Note: the PDK is modified. The flow below ran on ASAP7 with modified .lib files, in which the cells' delays, pin capacitances and power were randomly rescaled. The results are therefore not those of the original ASAP7. The other PDK files (.lef, .gds, wire RC) are unchanged.

<file path="src/rtl/arbitro_memoria_instrucao.sv">
// -----------------------------------------------------------------------------
// arbitro_memoria_instrucao
//
// Arbitrates a single-port instruction memory between a program loader and an
// instruction fetch unit. A four-state FSM (OCIOSO, CARGA, BUSCA, PARADO)
// decides who owns the memory. In CARGA the loader drives the memory port
// directly. In BUSCA words are fetched sequentially from an 8-bit pc into a
// one-entry output register with valid/ready handshake, branch redirect and a
// halt word that stops fetching.
//
// Ports
//   clk, rst_n                 clock, asynchronous active-low reset
//   iniciar                    start fetching from OCIOSO or PARADO
//   carga_req                  loader requests the memory
//   carga_we/_end/_dado        loader write strobe, word index, data
//   carga_ack                  one-cycle pulse after each completed write
//   mem_end/_we/_wdado         memory word index, write enable, write data
//   mem_rdado                  combinational read data for mem_end
//   inst/inst_pc/inst_valid    registered instruction, its index, valid flag
//   inst_ready                 consumer accepts inst on valid && ready
//   desvio/desvio_alvo         branch redirect strobe and target index
//   parado                     high while halted
//   estado                     state code (0 OCIOSO, 1 CARGA, 2 BUSCA, 3 PARADO)
// -----------------------------------------------------------------------------
module arbitro_memoria_instrucao #(
    parameter logic [7:0]  PC_RESET    = 8'd0,
    parameter logic [31:0] CODIGO_HALT = 32'h0000_0000
) (
    input  logic        clk,
    input  logic        rst_n,
    input  logic        iniciar,
    input  logic        carga_req,
    input  logic        carga_we,
    input  logic [7:0]  carga_end,
    input  logic [31:0] carga_dado,
    output logic        carga_ack,
    output logic [7:0]  mem_end,
    output logic        mem_we,
    output logic [31:0] mem_wdado,
    input  logic [31:0] mem_rdado,
    output logic [31:0] inst,
    output logic [7:0]  inst_pc,
    output logic        inst_valid,
    input  logic        inst_ready,
    input  logic        desvio,
    input  logic [7:0]  desvio_alvo,
    output logic        parado,
    output logic [1:0]  estado
);

    typedef enum logic [1:0] {
        OCIOSO = 2'd0,
        CARGA  = 2'd1,
        BUSCA  = 2'd2,
        PARADO = 2'd3
    } estado_t;

    estado_t     estado_q, estado_d;
    logic [7:0]  pc_q, pc_d;
    logic [31:0] inst_q, inst_d;
    logic [7:0]  inst_pc_q, inst_pc_d;
    logic        inst_valid_q, inst_valid_d;
    logic        carga_ack_q, carga_ack_d;
    logic        parado_q, parado_d;

    logic        em_carga;
    logic        pode_buscar;

    // Memory port: the loader owns it combinationally in CARGA; otherwise it
    // only ever reads at pc. Depends on state and loader inputs only, so no
    // path exists from inst_ready or desvio to any output.
    always_comb begin
        em_carga  = (estado_q == CARGA);
        mem_end   = em_carga ? carga_end : pc_q;
        mem_we    = em_carga & carga_we;
        mem_wdado = em_carga ? carga_dado : 32'h0000_0000;
    end

    always_comb begin
        estado_d     = estado_q;
        pc_d         = pc_q;
        inst_d       = inst_q;
        inst_pc_d    = inst_pc_q;
        inst_valid_d = 1'b0;
        // A write accepted this cycle is acknowledged in the next one.
        carga_ack_d  = mem_we;
        // The output register is free when empty or being consumed now.
        pode_buscar  = !inst_valid_q || inst_ready;

        unique case (estado_q)
            OCIOSO, PARADO: begin
                if (carga_req) begin
                    estado_d = CARGA;
                end else if (iniciar) begin
                    estado_d = BUSCA;
                    pc_d     = PC_RESET;
                end
            end
            CARGA: begin
                if (!carga_req) begin
                    estado_d = OCIOSO;
                end
            end
            BUSCA: begin
                // Priority: loader takeover, then branch, then backpressure,
                // then halt detection, then a normal fetch.
                if (carga_req) begin
                    estado_d = CARGA;
                    pc_d     = PC_RESET;
                end else if (desvio) begin
                    pc_d = desvio_alvo;
                end else if (!pode_buscar) begin
                    inst_valid_d = inst_valid_q;
                end else if (mem_rdado == CODIGO_HALT) begin
                    estado_d = PARADO;
                end else begin
                    inst_d       = mem_rdado;
                    inst_pc_d    = pc_q;
                    inst_valid_d = 1'b1;
                    pc_d         = pc_q + 8'd1;
                end
            end
            default: begin
                estado_d = OCIOSO;
            end
        endcase

        parado_d = (estado_d == PARADO);
    end

    always_ff @(posedge clk or negedge rst_n) begin
        if (!rst_n) begin
            estado_q     <= OCIOSO;
            pc_q         <= PC_RESET;
            inst_q       <= 32'h0000_0000;
            inst_pc_q    <= 8'd0;
            inst_valid_q <= 1'b0;
            carga_ack_q  <= 1'b0;
            parado_q     <= 1'b0;
        end else begin
            estado_q     <= estado_d;
            pc_q         <= pc_d;
            inst_q       <= inst_d;
            inst_pc_q    <= inst_pc_d;
            inst_valid_q <= inst_valid_d;
            carga_ack_q  <= carga_ack_d;
            parado_q     <= parado_d;
        end
    end

    assign carga_ack  = carga_ack_q;
    assign inst       = inst_q;
    assign inst_pc    = inst_pc_q;
    assign inst_valid = inst_valid_q;
    assign parado     = parado_q;
    assign estado     = estado_q;

endmodule

</file>
<file path="config.mk">
export PLATFORM = asap7
export DESIGN_NAME = arbitro_memoria_instrucao
export DESIGN_NICKNAME = d
export VERILOG_FILES = /design/src/rtl/arbitro_memoria_instrucao.sv
export SDC_FILE = /design/constraint.sdc
export NUM_CORES = 1
export LEC_CHECK = 0
export CAP_MARGIN = 20
export CELL_PAD_IN_SITES_DETAIL_PLACEMENT = 1
export CELL_PAD_IN_SITES_GLOBAL_PLACEMENT = 1
export CORE_ASPECT_RATIO = 0.8
export CORE_UTILIZATION = 50
export CORNER = TC
export DETAILED_ROUTE_END_ITERATION = 8
export DONT_BUFFER_PORTS = 1
export PLACE_DENSITY_LB_ADDON = 0.08
export SKIP_CTS_REPAIR_TIMING = 1
export SYNTH_ARGS = -nofsm -noshare
export SYNTH_HDL_FRONTEND = slang
export SYNTH_SLANG_ARGS = --single-unit
export TC_NLDM_LIB_FILES = /design/modified/asap7sc7p5t_AO_RVT_TT_nldm_211120.lib /design/modified/asap7sc7p5t_INVBUF_RVT_TT_nldm_220122.lib /design/modified/asap7sc7p5t_OA_RVT_TT_nldm_211120.lib /design/modified/asap7sc7p5t_SIMPLE_RVT_TT_nldm_211120.lib /design/modified/asap7sc7p5t_SEQ_RVT_TT_nldm_220123.lib
</file>
<file path="constraint.sdc">
# times in ps, capacitances in fF
create_clock -name clk -period 950 [get_ports clk]
set_input_delay 190 -clock clk [delete_from_list [all_inputs] [get_ports clk]]
set_output_delay 190 -clock clk [all_outputs]
set_load 0.5 [all_outputs]
</file>
<file path="asap7_excerpts/config.mk">
# From asap7/config.mk (excerpt)
# The design's config.mk overrides what is set with ?=.
export DONT_USE_CELLS          = *x1p*_ASAP7* *xp*_ASAP7*
export DONT_USE_CELLS          += SDF* ICG*
export IO_PLACER_H             ?= M4
export IO_PLACER_V             ?= M5
export MIN_ROUTING_LAYER       ?= M2
export MIN_CLK_ROUTING_LAYER   ?= M4
export MAX_ROUTING_LAYER       ?= M7
</file>
<file path="asap7_excerpts/tech.lef">
# From asap7/lef/asap7_tech_1x_201209.lef (excerpt)
LAYER M1
  TYPE ROUTING ;
  DIRECTION VERTICAL ;
  PITCH 0.036 ;
  WIDTH 0.018 ;
END M1
LAYER M2
  TYPE ROUTING ;
  DIRECTION HORIZONTAL ;
  WIDTH 0.018 ;
  PITCH 0.045 0.036 ;
END M2
LAYER M3
  TYPE ROUTING ;
  DIRECTION VERTICAL ;
  PITCH 0.036 ;
  WIDTH 0.018 ;
END M3
LAYER M4
  TYPE ROUTING ;
  DIRECTION HORIZONTAL ;
  PITCH 0.048 ;
  WIDTH 0.024 ;
END M4
LAYER M5
  TYPE ROUTING ;
  DIRECTION VERTICAL ;
  PITCH 0.048 ;
  WIDTH 0.024 ;
END M5
LAYER M6
  TYPE ROUTING ;
  DIRECTION HORIZONTAL ;
  PITCH 0.064 ;
  WIDTH 0.032 ;
END M6
LAYER M7
  TYPE ROUTING ;
  DIRECTION VERTICAL ;
  PITCH 0.064 ;
  WIDTH 0.032 ;
  TYPE ROUTING ;
  DIRECTION VERTICAL ;
END M7
# From asap7/lef/asap7sc7p5t_28_R_1x_220121a.lef (excerpt)
SITE asap7sc7p5t
  CLASS CORE ;
  SIZE 0.054 BY 0.270 ;
END asap7sc7p5t
</file>
<file path="asap7_excerpts/setRC.tcl">
# From asap7/setRC.tcl (excerpt)
# Resistance in kohm and capacitance in fF, per um of wire. Final timing uses extracted values instead.
set_layer_rc -layer M2 -resistance 4.62311E-02 -capacitance 1.84542E-01
set_layer_rc -layer M3 -resistance 3.63251E-02 -capacitance 1.53955E-01
set_layer_rc -layer M4 -resistance 2.03083E-02 -capacitance 1.89434E-01
set_layer_rc -layer M5 -resistance 1.93005E-02 -capacitance 1.71593E-01
set_layer_rc -layer M6 -resistance 1.18619E-02 -capacitance 1.76146E-01
set_layer_rc -layer M7 -resistance 1.25311E-02 -capacitance 1.47030E-01
set_wire_rc -signal -resistance 3.23151E-02 -capacitance 1.73323E-01
set_wire_rc -clock -resistance 5.13971E-02 -capacitance 1.44549E-01
</file>
<file path="asap7_excerpts/modified/cells.lib">
/* modified .lib: these are not the original PDK's values */
/* An excerpt, not the whole library; the values are the modified ones that the flow read. Cells:
   for some kinds of gate, the type with the most instances after synthesis of run 1. Some cells of
   the worst setup path after layout of run 1 are included. Delay tables are given for some arcs of
   that path, cut to the rows and columns near its slews and loads. Of an arc's conditions, only
   those that set its delay on the path are kept. The other tables are samples, cut to their first
   index points. All files have the units and conditions of the first. Other cells, attributes and
   tables are omitted. */
/* /design/modified/asap7sc7p5t_AO_RVT_TT_nldm_211120.lib (modified) */
library (asap7sc7p5t_AO_RVT_TT_nldm_211120) {
  delay_model : table_lookup;
  capacitive_load_unit (1,ff);
  leakage_power_unit : "1pW";
  time_unit : "1ps";
  voltage_unit : "1V";
  nom_voltage : 0.7;
  lu_table_template (delay_template_7x7_x1) {
    variable_1 : input_net_transition;
    variable_2 : total_output_net_capacitance;
  }
  power_lut_template (power_template_7x7_x1) {
    variable_1 : input_transition_time;
    variable_2 : total_output_net_capacitance;
  }
  cell (AO21x1_ASAP7_75t_R) {
    area : 0.08748;
    leakage_power () {
      value : 84.9331;
    }
    pin (Y) {
      direction : output;
      function : "(A1 * A2) + (B)";
      max_capacitance : 46.08;
      timing () {
        related_pin : "B";
        timing_sense : positive_unate;
        timing_type : combinational;
        when : "(!A1 * A2)";
        cell_fall (delay_template_7x7_x1) {
          index_1 ("10, 20");
          index_2 ("0.72, 1.44, 2.88");
          values ( \
            "19.8526, 22.5989, 27.3361", \
            "22.1557, 24.8837, 29.6287" \
          );
        }
      }
      internal_power () {
        related_pin : "B";
        when : "(!A1 * !A2)";
        rise_power (power_template_7x7_x1) {
          index_1 ("5, 10");
          index_2 ("0.72, 1.44, 2.88");
          values ( \
            "0.0626646, 0.0651781, 0.0672359", \
            "0.0600854, 0.0624569, 0.0645904" \
          );
        }
      }
    }
    pin (A1) {
      direction : input;
      capacitance : 0.533784;
      rise_capacitance : 0.533784;
      fall_capacitance : 0.52558;
    }
    pin (A2) {
      direction : input;
      capacitance : 0.547219;
      rise_capacitance : 0.547219;
      fall_capacitance : 0.546826;
    }
    pin (B) {
      direction : input;
      capacitance : 0.547908;
      rise_capacitance : 0.54193;
      fall_capacitance : 0.547908;
    }
  }
}
/* /design/modified/asap7sc7p5t_INVBUF_RVT_TT_nldm_220122.lib (modified) */
library (asap7sc7p5t_INVBUF_RVT_TT_nldm_211120) {
  lu_table_template (delay_template_7x7_x1) {
    variable_1 : input_net_transition;
    variable_2 : total_output_net_capacitance;
  }
  cell (BUFx2_ASAP7_75t_R) {
    area : 0.0729;
    leakage_power () {
      value : 147.34;
    }
    pin (Y) {
      direction : output;
      function : "A";
      max_capacitance : 92.16;
      timing () {
        related_pin : "A";
        timing_sense : positive_unate;
        timing_type : combinational;
        cell_rise (delay_template_7x7_x1) {
          index_1 ("5, 10");
          index_2 ("1.44, 2.88");
          values ( \
            "17.4819, 20.9046", \
            "19.317, 22.6678" \
          );
        }
      }
    }
    pin (A) {
      direction : input;
      capacitance : 0.486194;
      rise_capacitance : 0.486194;
      fall_capacitance : 0.486149;
    }
  }
  cell (INVx1_ASAP7_75t_R) {
    area : 0.04374;
    leakage_power () {
      value : 42.9734;
    }
    pin (Y) {
      direction : output;
      function : "!A";
      max_capacitance : 46.08;
      timing () {
        related_pin : "A";
        timing_sense : negative_unate;
        timing_type : combinational;
        cell_rise (delay_template_7x7_x1) {
          index_1 ("5, 10");
          index_2 ("0.72, 1.44");
          values ( \
            "10.1535, 14.4666", \
            "12.7881, 17.0754" \
          );
        }
      }
    }
    pin (A) {
      direction : input;
      capacitance : 0.396754;
      rise_capacitance : 0.396754;
      fall_capacitance : 0.396574;
    }
  }
}
/* /design/modified/asap7sc7p5t_OA_RVT_TT_nldm_211120.lib (modified) */
library (asap7sc7p5t_OA_RVT_TT_nldm_211120) {
  lu_table_template (delay_template_7x7_x1) {
    variable_1 : input_net_transition;
    variable_2 : total_output_net_capacitance;
  }
  cell (OA211x2_ASAP7_75t_R) {
    area : 0.11664;
    leakage_power () {
      value : 171.122;
    }
    pin (Y) {
      direction : output;
      function : "(A1 * B * C) + (A2 * B * C)";
      max_capacitance : 92.16;
      timing () {
        related_pin : "A1";
        timing_sense : positive_unate;
        timing_type : combinational;
        cell_rise (delay_template_7x7_x1) {
          index_1 ("5, 10");
          index_2 ("1.44, 2.88, 5.76");
          values ( \
            "27.0912, 31.4026, 38.601", \
            "28.5422, 32.859, 40.0488" \
          );
        }
      }
    }
    pin (A1) {
      direction : input;
      capacitance : 0.322141;
      rise_capacitance : 0.318861;
      fall_capacitance : 0.322141;
    }
    pin (A2) {
      direction : input;
      capacitance : 0.341159;
      rise_capacitance : 0.34099;
      fall_capacitance : 0.341159;
    }
    pin (B) {
      direction : input;
      capacitance : 0.259916;
      rise_capacitance : 0.259916;
      fall_capacitance : 0.255782;
    }
    pin (C) {
      direction : input;
      capacitance : 0.26694;
      rise_capacitance : 0.26694;
      fall_capacitance : 0.261265;
    }
  }
}
/* /design/modified/asap7sc7p5t_SIMPLE_RVT_TT_nldm_211120.lib (modified) */
library (asap7sc7p5t_SIMPLE_RVT_TT_nldm_211120) {
  lu_table_template (delay_template_7x7_x1) {
    variable_1 : input_net_transition;
    variable_2 : total_output_net_capacitance;
  }
  power_lut_template (power_template_7x7_x1) {
    variable_1 : input_transition_time;
    variable_2 : total_output_net_capacitance;
  }
  cell (AND2x2_ASAP7_75t_R) {
    area : 0.08748;
    leakage_power () {
      value : 172.254;
    }
    pin (Y) {
      direction : output;
      function : "(A * B)";
      max_capacitance : 92.16;
      timing () {
        related_pin : "B";
        timing_sense : positive_unate;
        timing_type : combinational;
        cell_rise (delay_template_7x7_x1) {
          index_1 ("160, 320");
          index_2 ("5.76, 11.52");
          values ( \
            "87.1334, 105.78", \
            "105.469, 124.08" \
          );
        }
      }
      internal_power () {
        related_pin : "B";
        rise_power (power_template_7x7_x1) {
          index_1 ("5, 10, 20");
          index_2 ("1.44, 2.88");
          values ( \
            "0.147081, 0.15374", \
            "0.144241, 0.150826", \
            "0.139123, 0.142945" \
          );
        }
      }
    }
    pin (A) {
      direction : input;
      capacitance : 0.372161;
      rise_capacitance : 0.372161;
      fall_capacitance : 0.361979;
    }
    pin (B) {
      direction : input;
      capacitance : 0.405268;
      rise_capacitance : 0.405039;
      fall_capacitance : 0.405268;
    }
  }
  cell (MAJx2_ASAP7_75t_R) {
    area : 0.13122;
    leakage_power () {
      value : 139.615;
    }
    pin (Y) {
      direction : output;
      function : "(A * B) + (A * C) + (B * C)";
      max_capacitance : 92.16;
      timing () {
        related_pin : "A";
        timing_sense : positive_unate;
        timing_type : combinational;
        cell_rise (delay_template_7x7_x1) {
          index_1 ("5, 10, 20");
          index_2 ("1.44, 2.88");
          values ( \
            "27.0401, 31.8382", \
            "28.8807, 33.6693", \
            "32.9169, 37.6868" \
          );
        }
      }
    }
    pin (A) {
      direction : input;
      capacitance : 0.478094;
      rise_capacitance : 0.477803;
      fall_capacitance : 0.478094;
    }
    pin (B) {
      direction : input;
      capacitance : 0.902168;
      rise_capacitance : 0.895016;
      fall_capacitance : 0.902168;
    }
    pin (C) {
      direction : input;
      capacitance : 0.767208;
      rise_capacitance : 0.767208;
      fall_capacitance : 0.766542;
    }
  }
  cell (NAND2x1_ASAP7_75t_R) {
    area : 0.08748;
    leakage_power () {
      value : 106.746;
    }
    pin (Y) {
      direction : output;
      function : "(!A) + (!B)";
      max_capacitance : 46.08;
      timing () {
        related_pin : "A";
        timing_sense : negative_unate;
        timing_type : combinational;
        cell_rise (delay_template_7x7_x1) {
          index_1 ("5, 10");
          index_2 ("0.72, 1.44");
          values ( \
            "10.7922, 13.875", \
            "12.5762, 15.7602" \
          );
        }
      }
    }
    pin (A) {
      direction : input;
      capacitance : 0.910968;
      rise_capacitance : 0.910968;
      fall_capacitance : 0.877653;
    }
    pin (B) {
      direction : input;
      capacitance : 0.911105;
      rise_capacitance : 0.909736;
      fall_capacitance : 0.911105;
    }
  }
  cell (NOR2x1_ASAP7_75t_R) {
    area : 0.08748;
    leakage_power () {
      value : 105.04;
    }
    pin (Y) {
      direction : output;
      function : "(!A * !B)";
      max_capacitance : 46.08;
      timing () {
        related_pin : "B";
        timing_sense : negative_unate;
        timing_type : combinational;
        cell_fall (delay_template_7x7_x1) {
          index_1 ("80, 160, 320");
          index_2 ("0.72, 1.44");
          values ( \
            "17.362, 22.326", \
            "23.1987, 29.9722", \
            "31.2745, 40.4925" \
          );
        }
      }
    }
    pin (A) {
      direction : input;
      capacitance : 0.660898;
      rise_capacitance : 0.63607;
      fall_capacitance : 0.660898;
    }
    pin (B) {
      direction : input;
      capacitance : 0.671339;
      rise_capacitance : 0.671339;
      fall_capacitance : 0.669709;
    }
  }
  cell (OR5x1_ASAP7_75t_R) {
    area : 0.11664;
    leakage_power () {
      value : 70.6763;
    }
    pin (Y) {
      direction : output;
      function : "(A) + (B) + (C) + (D) + (E)";
      max_capacitance : 46.08;
      timing () {
        related_pin : "A";
        timing_sense : positive_unate;
        timing_type : combinational;
        cell_rise (delay_template_7x7_x1) {
          index_1 ("5, 10");
          index_2 ("0.72, 1.44");
          values ( \
            "19.5187, 23.338", \
            "21.562, 25.3511" \
          );
        }
      }
    }
    pin (A) {
      direction : input;
      capacitance : 0.449495;
      rise_capacitance : 0.449495;
      fall_capacitance : 0.448308;
    }
    pin (B) {
      direction : input;
      capacitance : 0.40861;
      rise_capacitance : 0.398596;
      fall_capacitance : 0.40861;
    }
    pin (C) {
      direction : input;
      capacitance : 0.407165;
      rise_capacitance : 0.396864;
      fall_capacitance : 0.407165;
    }
    pin (D) {
      direction : input;
      capacitance : 0.407713;
      rise_capacitance : 0.397626;
      fall_capacitance : 0.407713;
    }
    pin (E) {
      direction : input;
      capacitance : 0.440171;
      rise_capacitance : 0.429353;
      fall_capacitance : 0.440171;
    }
  }
  cell (TIEHIx1_ASAP7_75t_R) {
    area : 0.04374;
    leakage_power () {
      value : 0.68393;
    }
    pin (H) {
      direction : output;
      function : "1";
    }
  }
}
/* /design/modified/asap7sc7p5t_SEQ_RVT_TT_nldm_220123.lib (modified) */
library (asap7sc7p5t_SEQ_RVT_TT_nldm_220123) {
  lu_table_template (delay_template_7x7) {
    variable_1 : input_net_transition;
    variable_2 : total_output_net_capacitance;
  }
  power_lut_template (passive_power_template_7x1) {
    variable_1 : input_transition_time;
  }
  cell (DFFASRHQNx1_ASAP7_75t_R) {
    area : 0.37908;
    leakage_power () {
      value : 285.669;
    }
    pin (QN) {
      direction : output;
      function : "IQN";
      max_capacitance : 46.08;
      timing () {
        related_pin : "CLK";
        timing_sense : non_unate;
        timing_type : rising_edge;
        cell_rise (delay_template_7x7) {
          index_1 ("40, 80, 160");
          index_2 ("11.52, 23.04");
          values ( \
            "126.596, 177.66", \
            "135.387, 186.418", \
            "147.25, 198.287" \
          );
        }
      }
    }
    pin (CLK) {
      direction : input;
      capacitance : 0.361061;
      rise_capacitance : 0.361061;
      fall_capacitance : 0.359655;
      internal_power () {
        when : "(!D * !RESETN * !SETN * !QN)";
        rise_power (passive_power_template_7x1) {
          index_1 ("5, 10, 20");
          values ( \
            "0.165549, 0.163747, 0.160721" \
          );
        }
      }
    }
    pin (D) {
      direction : input;
      capacitance : 0.43811;
      rise_capacitance : 0.43811;
      fall_capacitance : 0.435829;
    }
    pin (RESETN) {
      direction : input;
      capacitance : 0.577036;
      rise_capacitance : 0.577036;
      fall_capacitance : 0.575113;
    }
    pin (SETN) {
      direction : input;
      capacitance : 0.841971;
      rise_capacitance : 0.840247;
      fall_capacitance : 0.841971;
    }
    ff (IQN,IQNN) {
      clear : "!SETN";
      clocked_on : "CLK";
      next_state : "!D";
      preset : "!RESETN";
    }
  }
}
</file>
The following results are with the modified .lib, not the original.
### Word level (Yosys, flattened, before mapping)

Cells that the tools add are included.

* register bits after elaboration: 53
* input bits: 87
* output and inout bits: 86
* logic and storage cells: 50

* add/subtract/negate cells: 1
* eq/ne operators: 8
* muxes and demuxes: 22
* bitwise operators: 4
* reductions and logical operators: 8

Operator list (number)
* 8-bit 2-to-1 mux: 7
* 32-bit logical NOT: 1
* 32-bit 2-to-1 mux: 1
* 8-bit case mux with 2 select lines: 1
* 2-bit 2-to-1 mux: 7
* 5-bit AND reduction: 2
* 8-bit by 1-bit adder with 8-bit output (second input constant): 1
* 4-bit inequality test (second input constant): 2
* 2-bit == test (second input constant): 3
* 2-bit case mux with 3 select lines: 1
* 1-bit 2-to-1 mux: 5
* 2-bit inequality test (second input constant): 2
* 1-bit inverter: 3
* 2-bit by 1-bit == test with 1-bit output (second input constant): 1
* 2-bit logical NOT: 1
* 2-bit nonzero test: 1
* 2-bit OR reduction: 1
* 1-bit bitwise AND: 1
* 1-bit logical NOT: 1
* 1-bit logical OR: 1

### Longest topological paths before layout

Gate-level depths: netlist of run 1.

* word-level depth: 7
* gate-level depth with buffers: 8

### Worst setup path before layout of run 1

No wires, ideal clock.

* path kind: input-to-reg
* start: in mem_rdado[4]
* end: reg parado_q (netlist: parado)
* library setup time: 21.4 ps
* data arrival time: 419.3 ps
* required time: 928.6 ps
* slack: 509.3 ps
* cell stages on the path: 7
* path buffers: 1
* path through: OR4x1 > OR5x1 > NOR2x2 > AND4x1 > OR3x1 > BUFx6f > AND2x4

* word-level cells in the longest chain between the ends: 7

RTL lines
* start: declaration: RTL line 40 `input logic [31:0] mem_rdado,`
* 32-bit logical NOT: RTL line 114 `end else if (mem_rdado == CODIGO_HALT) begin`
* 2-bit 2-to-1 mux: RTL line 114
* 2-bit 2-to-1 mux: RTL line 112 `end else if (!pode_buscar) begin`
* 2-bit 2-to-1 mux: RTL line 110 `end else if (desvio) begin`
* 2-bit 2-to-1 mux: RTL line 107 `if (carga_req) begin`
* 2-bit case mux with 3 select lines: RTL line 90 `unique case (estado_q)`
* via estado_d[0]: RTL line 58 `estado_t estado_q, estado_d;`
* 2-bit == test: RTL line 128 `parado_d = (estado_d == PARADO);`
* via parado_d: RTL line 64 `logic parado_q, parado_d;`
* end signal: assignment: RTL line 147 `parado_q <= parado_d;`
* end: declaration: RTL line 64

The timed path passes the listed nets, and every way through them passes these cells.
A chain may end at the register's enable or synchronous reset.

### Worst setup path in the final report of run 1

* start: reg estado_q[1] (netlist: estado[1])
* end: out mem_end[3]

* word-level cells in the longest chain between the ends: 2

RTL lines
* start: declaration: RTL line 58
* start signal: assignment: RTL line 141 `estado_q <= estado_d;`
* 2-bit by 1-bit == test with 1-bit output: RTL line 73 `em_carga = (estado_q == CARGA);`
* 8-bit 2-to-1 mux: RTL line 74 `mem_end = em_carga ? carga_end : pc_q;`
* end: declaration: RTL line 37 `output logic [7:0] mem_end,`

No other way between the ends.

### Use of the excerpt's cells after synthesis of run 1

Cells by type
* DFFASRHQNx1: number 53, area of all instances 20.091 µm²
* INVx1: number 52, area of all instances 2.274 µm²
* AO21x1: number 44, area of all instances 3.849 µm²
* AND2x2: number 39, area of all instances 3.412 µm²
* BUFx2: number 20, area of all instances 1.458 µm²
* NOR2x1: number 15, area of all instances 1.312 µm²
* OA211x2: number 8, area of all instances 0.933 µm²
* OR5x1: number 5, area of all instances 0.583 µm²
* NAND2x1: number 5, area of all instances 0.437 µm²
* MAJx2: number 1, area of all instances 0.131 µm²
* TIEHIx1: number 1, area of all instances 0.044 µm²
* types not in the excerpt (19): number 88, area of all instances 8.996 µm²
* total: number 331, area of all instances 43.521 µm²

### Slew, load and delay along the final worst setup path of run 1

With extracted wires. A load is pins plus wire; the timer also models wire resistance, so a delay can differ from the table's value at that load.

* path kind: reg-to-output
* launch clock arrival: 54.8 ps

Arcs
* DFFASRHQNx1: timing arc CLK->QN, edge in and out rise->rise, wire delay to the input 0.0 ps, slew at the input 40.5 ps, fanout 38, load 20.60 fF, arc delay 164.8 ps
* AND2x2: timing arc B->Y, edge in and out rise->rise, wire delay to the input 4.6 ps, slew at the input 221.3 ps, fanout 16, load 11.20 fF, arc delay 110.8 ps
* NOR2x1: timing arc B->Y, edge in and out rise->fall, wire delay to the input 2.3 ps, slew at the input 92.0 ps, fanout 1, load 0.75 fF, arc delay 18.4 ps
* AO21x1: timing arc B->Y, edge in and out fall->fall, wire delay to the input 0.1 ps, slew at the input 19.6 ps, fanout 1, load 0.83 fF, arc delay 22.5 ps

* data arrival time: 378.3 ps
* required time: 760.0 ps
* slack: 381.7 ps

The following results are with the modified .lib, not the original.
==> results.toml, run 1 <==
[clock_network]
cts_num_sinks = 53
cts_tree = "built"
htreeDepth = 2
clkLatencyLatePin_ps = 55
cts_root_buf = "BUFx2"
path_clk_slew_ps = 42
cts_buffers = 5
clockBufferDepth = 2

[critical_path]
critPathArrivalTime_ps = 378
cp.required_ps = 760
r2r-start = "estado[1]$_DFF_PN0_"
crit_fanout = 38
reg2reg_depth = 5
r2r_end = "inst_pc[1]$_DFFE_PN0P_"
r2r_slack_ps = 485
criticalPathCategory = "flop to output port"
endpoint_kind = "output port"
start_kind = "flop"

[detailed_routing]
viasPerCell = 7.178
ant_nets = 0
wl_per_cell_um = 2.299
drc = 0
drt_pass1_iterations = 3
wirelength_um = 984
dr.first_iter.drc_count = 121
vias = 3072

[synth]
yosysWarnings = 1
syn-mean-instance-area_um2 = 0.1315
synth_cell_type_count = 30
async_reset_ff_share_pct = 100.0
syn_inst = 331
yosysSeqAreaShare_pct = 46.16
synth_ff_type = "DFFASRHQNx1"
netlist_top_cells_area = "DFFASRHQNx1, AO21x1, AND2x2, AND3x1, INVx1"
yosys.area.top_type = "DFFASRHQNx1"
ys_seq_elements = 53
yosysTopAreaCellShare_pct = 46.16
synth_area_um2 = 43.52

[floorplanning]
core-area_um2 = 83.98
dieArea_um2 = 128.6
fp.dieH_um = 10.34
dieWidth_um = 12.43
rows = 30
initial_core_util_pct = 51.82
io_pins = 173

[cells_and_area]
final_layout_size_suffix_gt1_share_pct = 18.48
antenna_cells = 0
area_growth_pct = 6.567
nNetsFinal = 454

[sta]
holdWs_ps = 69.34
fin_crit_sh_pct = 59.83
fmax_mhz = 1760
setup_viol = 0
tightest_slew_ps = 239.4
final-hold-violation-count = 0
fin_tns_setup_ps = 0
rsz0062_at_grt = "no"
relSlewSlack_pct = 25.19
finalCriticalPeriod_ps = 568.3
drv_slew = 0
finalClockSkew_ps = 5.197

[global_routing]
busiest_layer = "M2"
grt_pass1_wl_um = 1484
grt_pass1_vias = 2990
m3_usage_pct = 14.36
m2_usage_pct = 19.01
grt_max_degree = 54
grt_usage_pct = 8.913
m4_usage_pct = 5.706
overflow = 0

[hold_path]
hp-class = "flop to flop"
min_from = "pc_q[4]$_DFFE_PN0P_"
hold_depth = 1
whs_endpoint = "inst_pc[4]$_DFFE_PN0P_"

[run_status]
status = "complete, no violations"

[place]
gp_congestion = 0.5426
io_buffers = 0
post-dp-hpwl_um = 747.8

[run]
drv_cap = 0

[pwr]
power.leakage_nw = 27.34
vdd_drop_max_mv = 0.9677
powerDensity_mw_per_mm2 = 2416
registers in the layout, summed over array words and instances, names as in the netlist:
signal / flops
carga_ack: 1
estado: 2
inst: 32
inst_pc: 8
inst_valid: 1
parado: 1
pc_q: 8
power by group:
| part | internal [W] | switching, W | leakage (nW) | total, W |
|---|---|---|---|---|
| combinational | 0.0000204 | 0.0000190 | 18.1 | 0.0000395 |
| clock | 0.00000467 | 0.0000179 | 0.605 | 0.0000226 |
| sequential | 0.0000444 | 0.00000559 | 8.64 | 0.0000500 |
synth_stat cells, types with 3 or more instances:
library cell  number
OR5x1              5
NOR2x1            15
AO21x1            44
AND3x1            39
OA21x2             4
AND2x2            39
OR4x1              5
AOI21x1           12
OR3x1              4
DFFASRHQNx1       53
NAND2x1            5
BUFx3              3
OA211x2            8
BUFx2             20
OAI22x1            7
INVx1             52
cell families (layout without fill, tap and decap cells):
| kind of cell | count (synthesis) | after routing | synth area share [%] |
|---|---|---|---|
| AOI/OAI and AO/OA | 79 | 79 | 18.59 |
| adders and majority gates | 1 | 1 | 0.3015 |
| buffers and inverters | 78 | 63 | 9.816 |
| DFF | 53 | 53 | 46.16 |
| other | 1 | 53 | 0.1005 |
| and+or+nand+nor | 119 | 119 | 25.03 |
worst max-delay path by stage:
stage,start,to,slack [ps],cells after the start
after floorplan,mem_rdado[4],parado$_DFF_PN0_,509,7
after global placement,estado[1]$_DFF_PN0_,mem_end[0],463,3
after detailed placement,estado[1]$_DFF_PN0_,mem_end[3],454,3
after CTS,estado[1]$_DFF_PN0_,mem_end[3],384,3
after global routing,estado[1]$_DFF_PN0_,mem_end[3],367,3
final,estado[1]$_DFF_PN0_,mem_end[3],382,3
per-layer routing:
layer	vias to the layer above	wire length, um	part of all wire, %
M1	1101	-	-
M2	1580	331	34
M3	283	393	40
M4	108	148	15
M5	0	111	11
M6	0	0	0
M7	-	0	0
critical path: stages, from the launching register on:
cell and delay, ps:
DFFASRHQNx1 165, AND2x2 111, NOR2x1 18, AO21x1 22
cell usage in the layout (no fill, tap or decap), types with 5 or more instances in the layout:
cell | synthesis | layout
INVx1 | 52 | 53
DFFASRHQNx1 | 53 | 53
TIEHIx1 | 1 | 53
AO21x1 | 44 | 44
AND3x1 | 39 | 39
AND2x2 | 39 | 39
NOR2x1 | 15 | 15
AOI21x1 | 12 | 12
OA211x2 | 8 | 8
OAI22x1 | 7 | 7
OR4x1 | 5 | 5
OR5x1 | 5 | 5
NAND2x1 | 5 | 5
BUFx2 | 20 | 5
layout make-up:
class | instances | area (um^2)
multi-input cells | 199 | 19.11
well taps | 60 | 1.750
fillers | 606 | 37.60
repair buffers | 1 | 0.08748
flip-flops and latches | 53 | 20.09
clock inverters | 3 | 0.2479
clock buffers | 5 | 0.3645
tie cells | 53 | 2.318
inverters | 54 | 2.406
per-stage QoR:
stage	utilization, %	std cells	area [um^2]	power (W)	worst slack (ps)
finish	55.23	428	46.38	0.0001121	381.7
floorplan	-	383	45.80	0.00008702	509.3
global placement	54.50	420	45.77	0.00009020	463.5
CTS	55.23	428	46.38	0.0001131	383.9
global route	55.23	428	46.38	0.0001179	366.9
detailed placement	54.50	420	45.77	0.00009131	454.4
(Power assumes the default switching activity.)
==> run 2, diff against run 1 <==
--- a/config.mk
+++ b/config.mk
@@ -9,7 +9,7 @@
 export CELL_PAD_IN_SITES_DETAIL_PLACEMENT = 1
 export CELL_PAD_IN_SITES_GLOBAL_PLACEMENT = 1
 export CORE_ASPECT_RATIO = 0.8
-export CORE_UTILIZATION = 50
+export CORE_UTILIZATION = 47
 export CORNER = TC
 export DETAILED_ROUTE_END_ITERATION = 8
 export DONT_BUFFER_PORTS = 1
==> constraint.sdc (replaced) <==
# times in ps, capacitances in fF
create_clock -name clk -period 536 [get_ports clk]
set_input_delay 107.2 -clock clk [delete_from_list [all_inputs] [get_ports clk]]
set_output_delay 107.2 -clock clk [all_outputs]
set_load 0.5 [all_outputs]
The following results are with the modified .lib, not the original.
==> run 2 against run 1 <==
Clock skew decreased by 1.7 ps. First-iteration DRC count fell by 24%. Power grew 79%. Combinational power increased by 79%. Core utilization fell by 3.1 points. Global-route usage down 0.39 points.
==> results.toml, run 2 (same netlist as run 1, synthesis figures left out) <==
[detailed_routing]
drt_pass1_iterations = 2
wl_m3_um = 398
wl_per_cell_um = 2.285
viasPerCell = 7.237
drc = 0
wl_m2_um = 344
vias = 3119
dr.first_iter.drc_count = 92
m4_length_um = 119
wirelength_um = 985
ant_nets = 0

[clock_network]
path_clk_slew_ps = 25
cts_buffers = 5
cts_num_sinks = 53
cts_root_buf = "BUFx4"
cts_tree = "built"
clkLatencyLatePin_ps = 57
htreeDepth = 2
clockBufferDepth = 2

[global_routing]
grt_pass1_vias = 3019
grt_pass1_wl_um = 1485
overflow = 0
grt_usage_pct = 8.527
grt_max_degree = 54

[critical_path]
cp.required_ps = 429
endpoint_kind = "output port"
critPathArrivalTime_ps = 334
cp-startpoint = "estado[0]$_DFF_PN0_"
r2r-start = "estado[0]$_DFF_PN0_"
criticalPathCategory = "flop to output port"
crit_fanout = 38
reg2reg_depth = 6
r2r_slack_ps = 170
r2r_end = "inst_pc[7]$_DFFE_PN0P_"
start_kind = "flop"

[run_status]
status = "complete, no violations"

[place]
dp_cells = 423
io_buffers = 0
gp_congestion = 0.5301
place_worst_setup_slack_ps = 135.1
post-dp-hpwl_um = 751.3

[floorplanning]
dieWidth_um = 12.76
io_pins = 173
initial_core_util_pct = 48.63
fp.dieH_um = 10.61
dieArea_um2 = 135.3
rows = 31
core-area_um2 = 89.49

[cells_and_area]
antenna_cells = 0
seqCellArea_um2 = 20.09
area_growth_pct = 7.103
multiInputGateArea_um2 = 19.11
nNetsFinal = 455
final_layout_size_suffix_gt1_share_pct = 18.70
post_layout_nonfiller_instances = 431
mostFrequentLayoutCells = "INVx1, DFFASRHQNx1, TIEHIx1, AO21x1"
largest_reg_flops = 32
fillers = 631

[sta]
drv_slew = 0
finalClockSkew_ps = 3.470
fin_tns_setup_ps = 0
setup_slack_ps = 95.05
relSlewSlack_pct = 27.66
holdWs_ps = 19.38
tightest_slew_ps = 231.5
final-hold-violation-count = 0
rsz0062_at_grt = "no"
setup_viol = 0
fmax_mhz = 2268
finalCriticalPeriod_ps = 441.0
fin_crit_sh_pct = 82.27

[pwr]
vdd_drop_max_mv = 1.699
power.leakage_nw = 27.69
total_power_w = 0.0002011
powerDensity_mw_per_mm2 = 4314

[run]
drv_cap = 0

[hold_path]
hp-class = "input port to async pin"
## run 2: final cells by class
cell class	instances	area share, %
timing repair buffer	2	0.3754
inverter	54	5.161
tap	62	3.879
clock inverter	3	0.4066
sequential	53	43.10
tie	53	4.973
clock buffer	5	1.095
multi-input combinational	199	41.01
## run 2: critical path: stages (launching register included)
cell         delay [ps]
DFFASRHQNx1          72
INVx1                26
BUFx3                45
AND2x2               83
NOR2x1               18
AO21x1               22
## run 2: per-stage QoR
step                      area (um^2)  utilization, %
after floorplan                 45.80               -
after global placement          45.91           51.30
after detailed placement        45.91           51.30
after CTS                       46.61           52.09
after global routing            46.61           52.09
final                           46.61           52.09
## run 2: how the worst max path moves through the flow
stage / depth (start not counted) / to / slack (ps)
final: 5 / mem_end[4] / 95
after global routing: 5 / mem_end[0] / 83
after CTS: 5 / mem_end[4] / 101
after detailed placement: 6 / inst[29]$_DFFE_PN0P_ / 135
after global placement: 6 / inst[29]$_DFFE_PN0P_ / 139
after floorplan: 7 / parado$_DFF_PN0_ / 178
## run 2: report_power, final
group	internal (W)	switching (W)
clock network	0.0000125	0.0000300
registers	0.0000791	0.00000881
logic	0.0000361	0.0000345
total	0.000128	0.0000733
## run 2: metal layers
metal  vias up  track usage [%]  part of all wire (%)
M7           -                0                     0
M3         276            14.82                    40
M5           0            5.609                    12
M1        1103                -                     -
M6           0                0                     0
M4         122            4.508                    12
M2        1618            17.69                    35
==> run 3, diff against run 2 <==
--- a/config.mk
+++ b/config.mk
@@ -5,6 +5,7 @@
 export SDC_FILE = /design/constraint.sdc
 export NUM_CORES = 1
 export LEC_CHECK = 0
+export ABC_AREA = 1
 export CAP_MARGIN = 20
 export CELL_PAD_IN_SITES_DETAIL_PLACEMENT = 1
 export CELL_PAD_IN_SITES_GLOBAL_PLACEMENT = 1
==> constraint.sdc (replaced) <==
# times in ps, capacitances in fF
create_clock -name clk -period 460 [get_ports clk]
set_input_delay 92 -clock clk [delete_from_list [all_inputs] [get_ports clk]]
set_output_delay 92 -clock clk [all_outputs]
set_load 0.5 [all_outputs]
The following results are with the modified .lib, not the original.
==> run 3 against run 2 <==
Sequential power increased by 31%. Final area increased by 10%. Flip-flop and latch count unchanged. Synthesized cell count increased by 8.8%. Wire length decreased by 2.9%. Critical path depth unchanged. Die area increased by 7.1%. Worst hold slack got worse by 16 ps. Register-to-register slack got worse by 57 ps. Sequential share of layout area decreased by 4.0 points. Largest power group unchanged. Core utilization increased by 1.1 points. First-iteration DRC count decreased by 47%. Critical endpoint is now mem_end[2].
==> results.toml, run 3 <==
[run_status]
status = "complete, no violations"

[floorplanning]
fp.dieH_um = 10.97
dieArea_um2 = 144.9
rows = 32
initial_core_util_pct = 48.94
core-area_um2 = 96.58
io_pins = 173
dieWidth_um = 13.21

[global_routing]
grt_pass1_wl_um = 1516
overflow = 0
grt_usage_pct = 8.063
grt_max_degree = 54
grt_pass1_vias = 3200

[sta]
rsz0062_at_grt = "no"
setup_viol = 0
finalCriticalPeriod_ps = 436.8
holdWs_ps = 3.815
fin_tns_setup_ps = 0
drv_slew = 0
finalClockSkew_ps = 2.957
fmax_mhz = 2289
fin_crit_sh_pct = 94.97
relSlewSlack_pct = 42.67
setup_slack_ps = 23.16
tightest_slew_ps = 183.4
final-hold-violation-count = 0

[cells_and_area]
largest_reg_flops = 32
post_layout_nonfiller_instances = 473
mostFrequentLayoutCell = "INVx1"
mostFrequentLayoutCells = "INVx1, DFFASRHQNx1, TIEHIx1, NOR2x1, OAI21x1"
nNetsFinal = 495
final_layout_size_suffix_gt1_share_pct = 14.91
area_growth_pct = 8.638
antenna_cells = 0

[detailed_routing]
wirelength_um = 956
wl_m3_um = 388
vias = 3056
ant_nets = 0
dr.first_iter.drc_count = 49
m4_length_um = 115
drc = 0
viasPerCell = 6.461
wl_per_cell_um = 2.021
wl_m2_um = 340
drt_pass1_iterations = 3

[clock_network]
cts_num_sinks = 53
clkLatencyLatePin_ps = 57
clockBufferDepth = 2
cts_root_buf = "BUFx4"
cts_buffers = 5
path_clk_slew_ps = 25
cts_tree = "built"
htreeDepth = 2

[critical_path]
endpoint_kind = "output port"
r2r_end = "pc_q[0]$_DFFE_PN0P_"
criticalPathCategory = "flop to output port"
crit_fanout = 43
cp.required_ps = 368
start_kind = "flop"
r2r-start = "estado[1]$_DFF_PN0_"
critPathArrivalTime_ps = 345
r2r_slack_ps = 113
reg2reg_depth = 7

[synth]
synth_comb_area_leader = "simple AND/OR/NAND/NOR gates"
netlist_top_cells_area = "DFFASRHQNx1, OAI21x1, NOR2x1, NAND2x1, AND2x2"
yosys.area_share.simple_pct = 27.36
synth_area_um2 = 47.27
synth_most_common_cell = "INVx1"
synth-xor-area-share_pct = 2.036
syn-mean-instance-area_um2 = 0.1313
syn_inst = 360
ys_seq_elements = 53
yosysSeqAreaShare_pct = 42.50
synthAdderAreaFrac_pct = 0
yosys.area.top_type = "DFFASRHQNx1"
synth_ff_type = "DFFASRHQNx1"
yosysTopAreaCellShare_pct = 42.50
async_reset_ff_share_pct = 100.0
synth-compound-area-share_pct = 19.19
synth_cell_type_count = 22
yosysWarnings = 1
synth_common_cells = "INVx1, DFFASRHQNx1, NOR2x1, OAI21x1, NAND2x1"

[pwr]
powerDensity_mw_per_mm2 = 4558
power.leakage_nw = 33.86
vdd_drop_max_mv = 2.346

[run]
drv_cap = 0

[place]
place_worst_setup_slack_ps = 87.15
gp_congestion = 0.5395
dp_cells = 465
post-dp-hpwl_um = 795.5
io_buffers = 0

[hold_path]
hp-class = "input port to async pin"
run 3: cell count changes after synthesis, sizes merged, moves of 9 or more:
| cell | previous run | this run |
|---|---|---|
| OAI21 | 1 | 51 |
| NAND2 | 5 | 50 |
| AND3 | 39 | 2 |
| NOR2 | 17 | 51 |
| AO21 | 45 | 16 |
| BUF | 24 | 15 |
run 3: how the worst max path moves through the flow:
stage,from,to
after floorplan,estado[1]$_DFF_PN0_,mem_end[6]
after global placement,estado[1]$_DFF_PN0_,mem_end[3]
after detailed placement,estado[1]$_DFF_PN0_,mem_end[1]
after CTS,estado[1]$_DFF_PN0_,mem_end[1]
after global routing,estado[1]$_DFF_PN0_,mem_end[2]
final,estado[1]$_DFF_PN0_,mem_end[2]
run 3: area by class of cell:
class / instances / area [um^2]
clock buffer: 7 / 0.8019
clock inverter: 1 / 0.04374
fill: 716 / 45.23
inverter: 62 / 2.858
multi-input combinational: 229 / 22.96
sequential: 53 / 20.09
tap: 64 / 1.866
tie: 53 / 2.318
timing repair buffer: 4 / 0.4082
run 3: layer usage:
metal	vias up	share of wire, %	global-route usage, %
M1	1129	-	-
M2	1568	36	16.98
M3	246	41	13.54
M4	113	12	4.331
M5	0	12	5.552
M6	0	0	0
M7	-	0	0
run 3: logic make-up (layout without fill, tap and decap cells):
kind of cell | count (synthesis) | after routing
simple gates | 141 | 141
buf+inv | 77 | 74
compound gates | 82 | 82
other cells | 1 | 53
xor+xnor | 6 | 6
flops | 53 | 53
run 3: metrics by stage:
step | instance area [um^2] | util (%) | total power [W]
floorplan | 49.54 | - | 0.0001697
global placement | 50.51 | 52.29 | 0.0001799
detailed placement | 50.51 | 52.29 | 0.0001821
CTS | 51.35 | 53.17 | 0.0002383
global route | 51.35 | 53.17 | 0.0002482
finish | 51.35 | 53.17 | 0.0002340
run 3: worst max-delay path: stages (launching register included):
cell	delay, ps
DFFASRHQNx1	94
INVx4	20
NOR2x1	83
BUFx3	52
NOR2x1	11
AO21x1	21
run 3: report_power, final:
| part | switching, W | total (W) | internal (W) |
|---|---|---|---|
| registers | 0.0000164 | 0.000115 | 0.0000982 |
| logic | 0.0000363 | 0.0000627 | 0.0000264 |
| clock network | 0.0000357 | 0.0000568 | 0.0000211 |
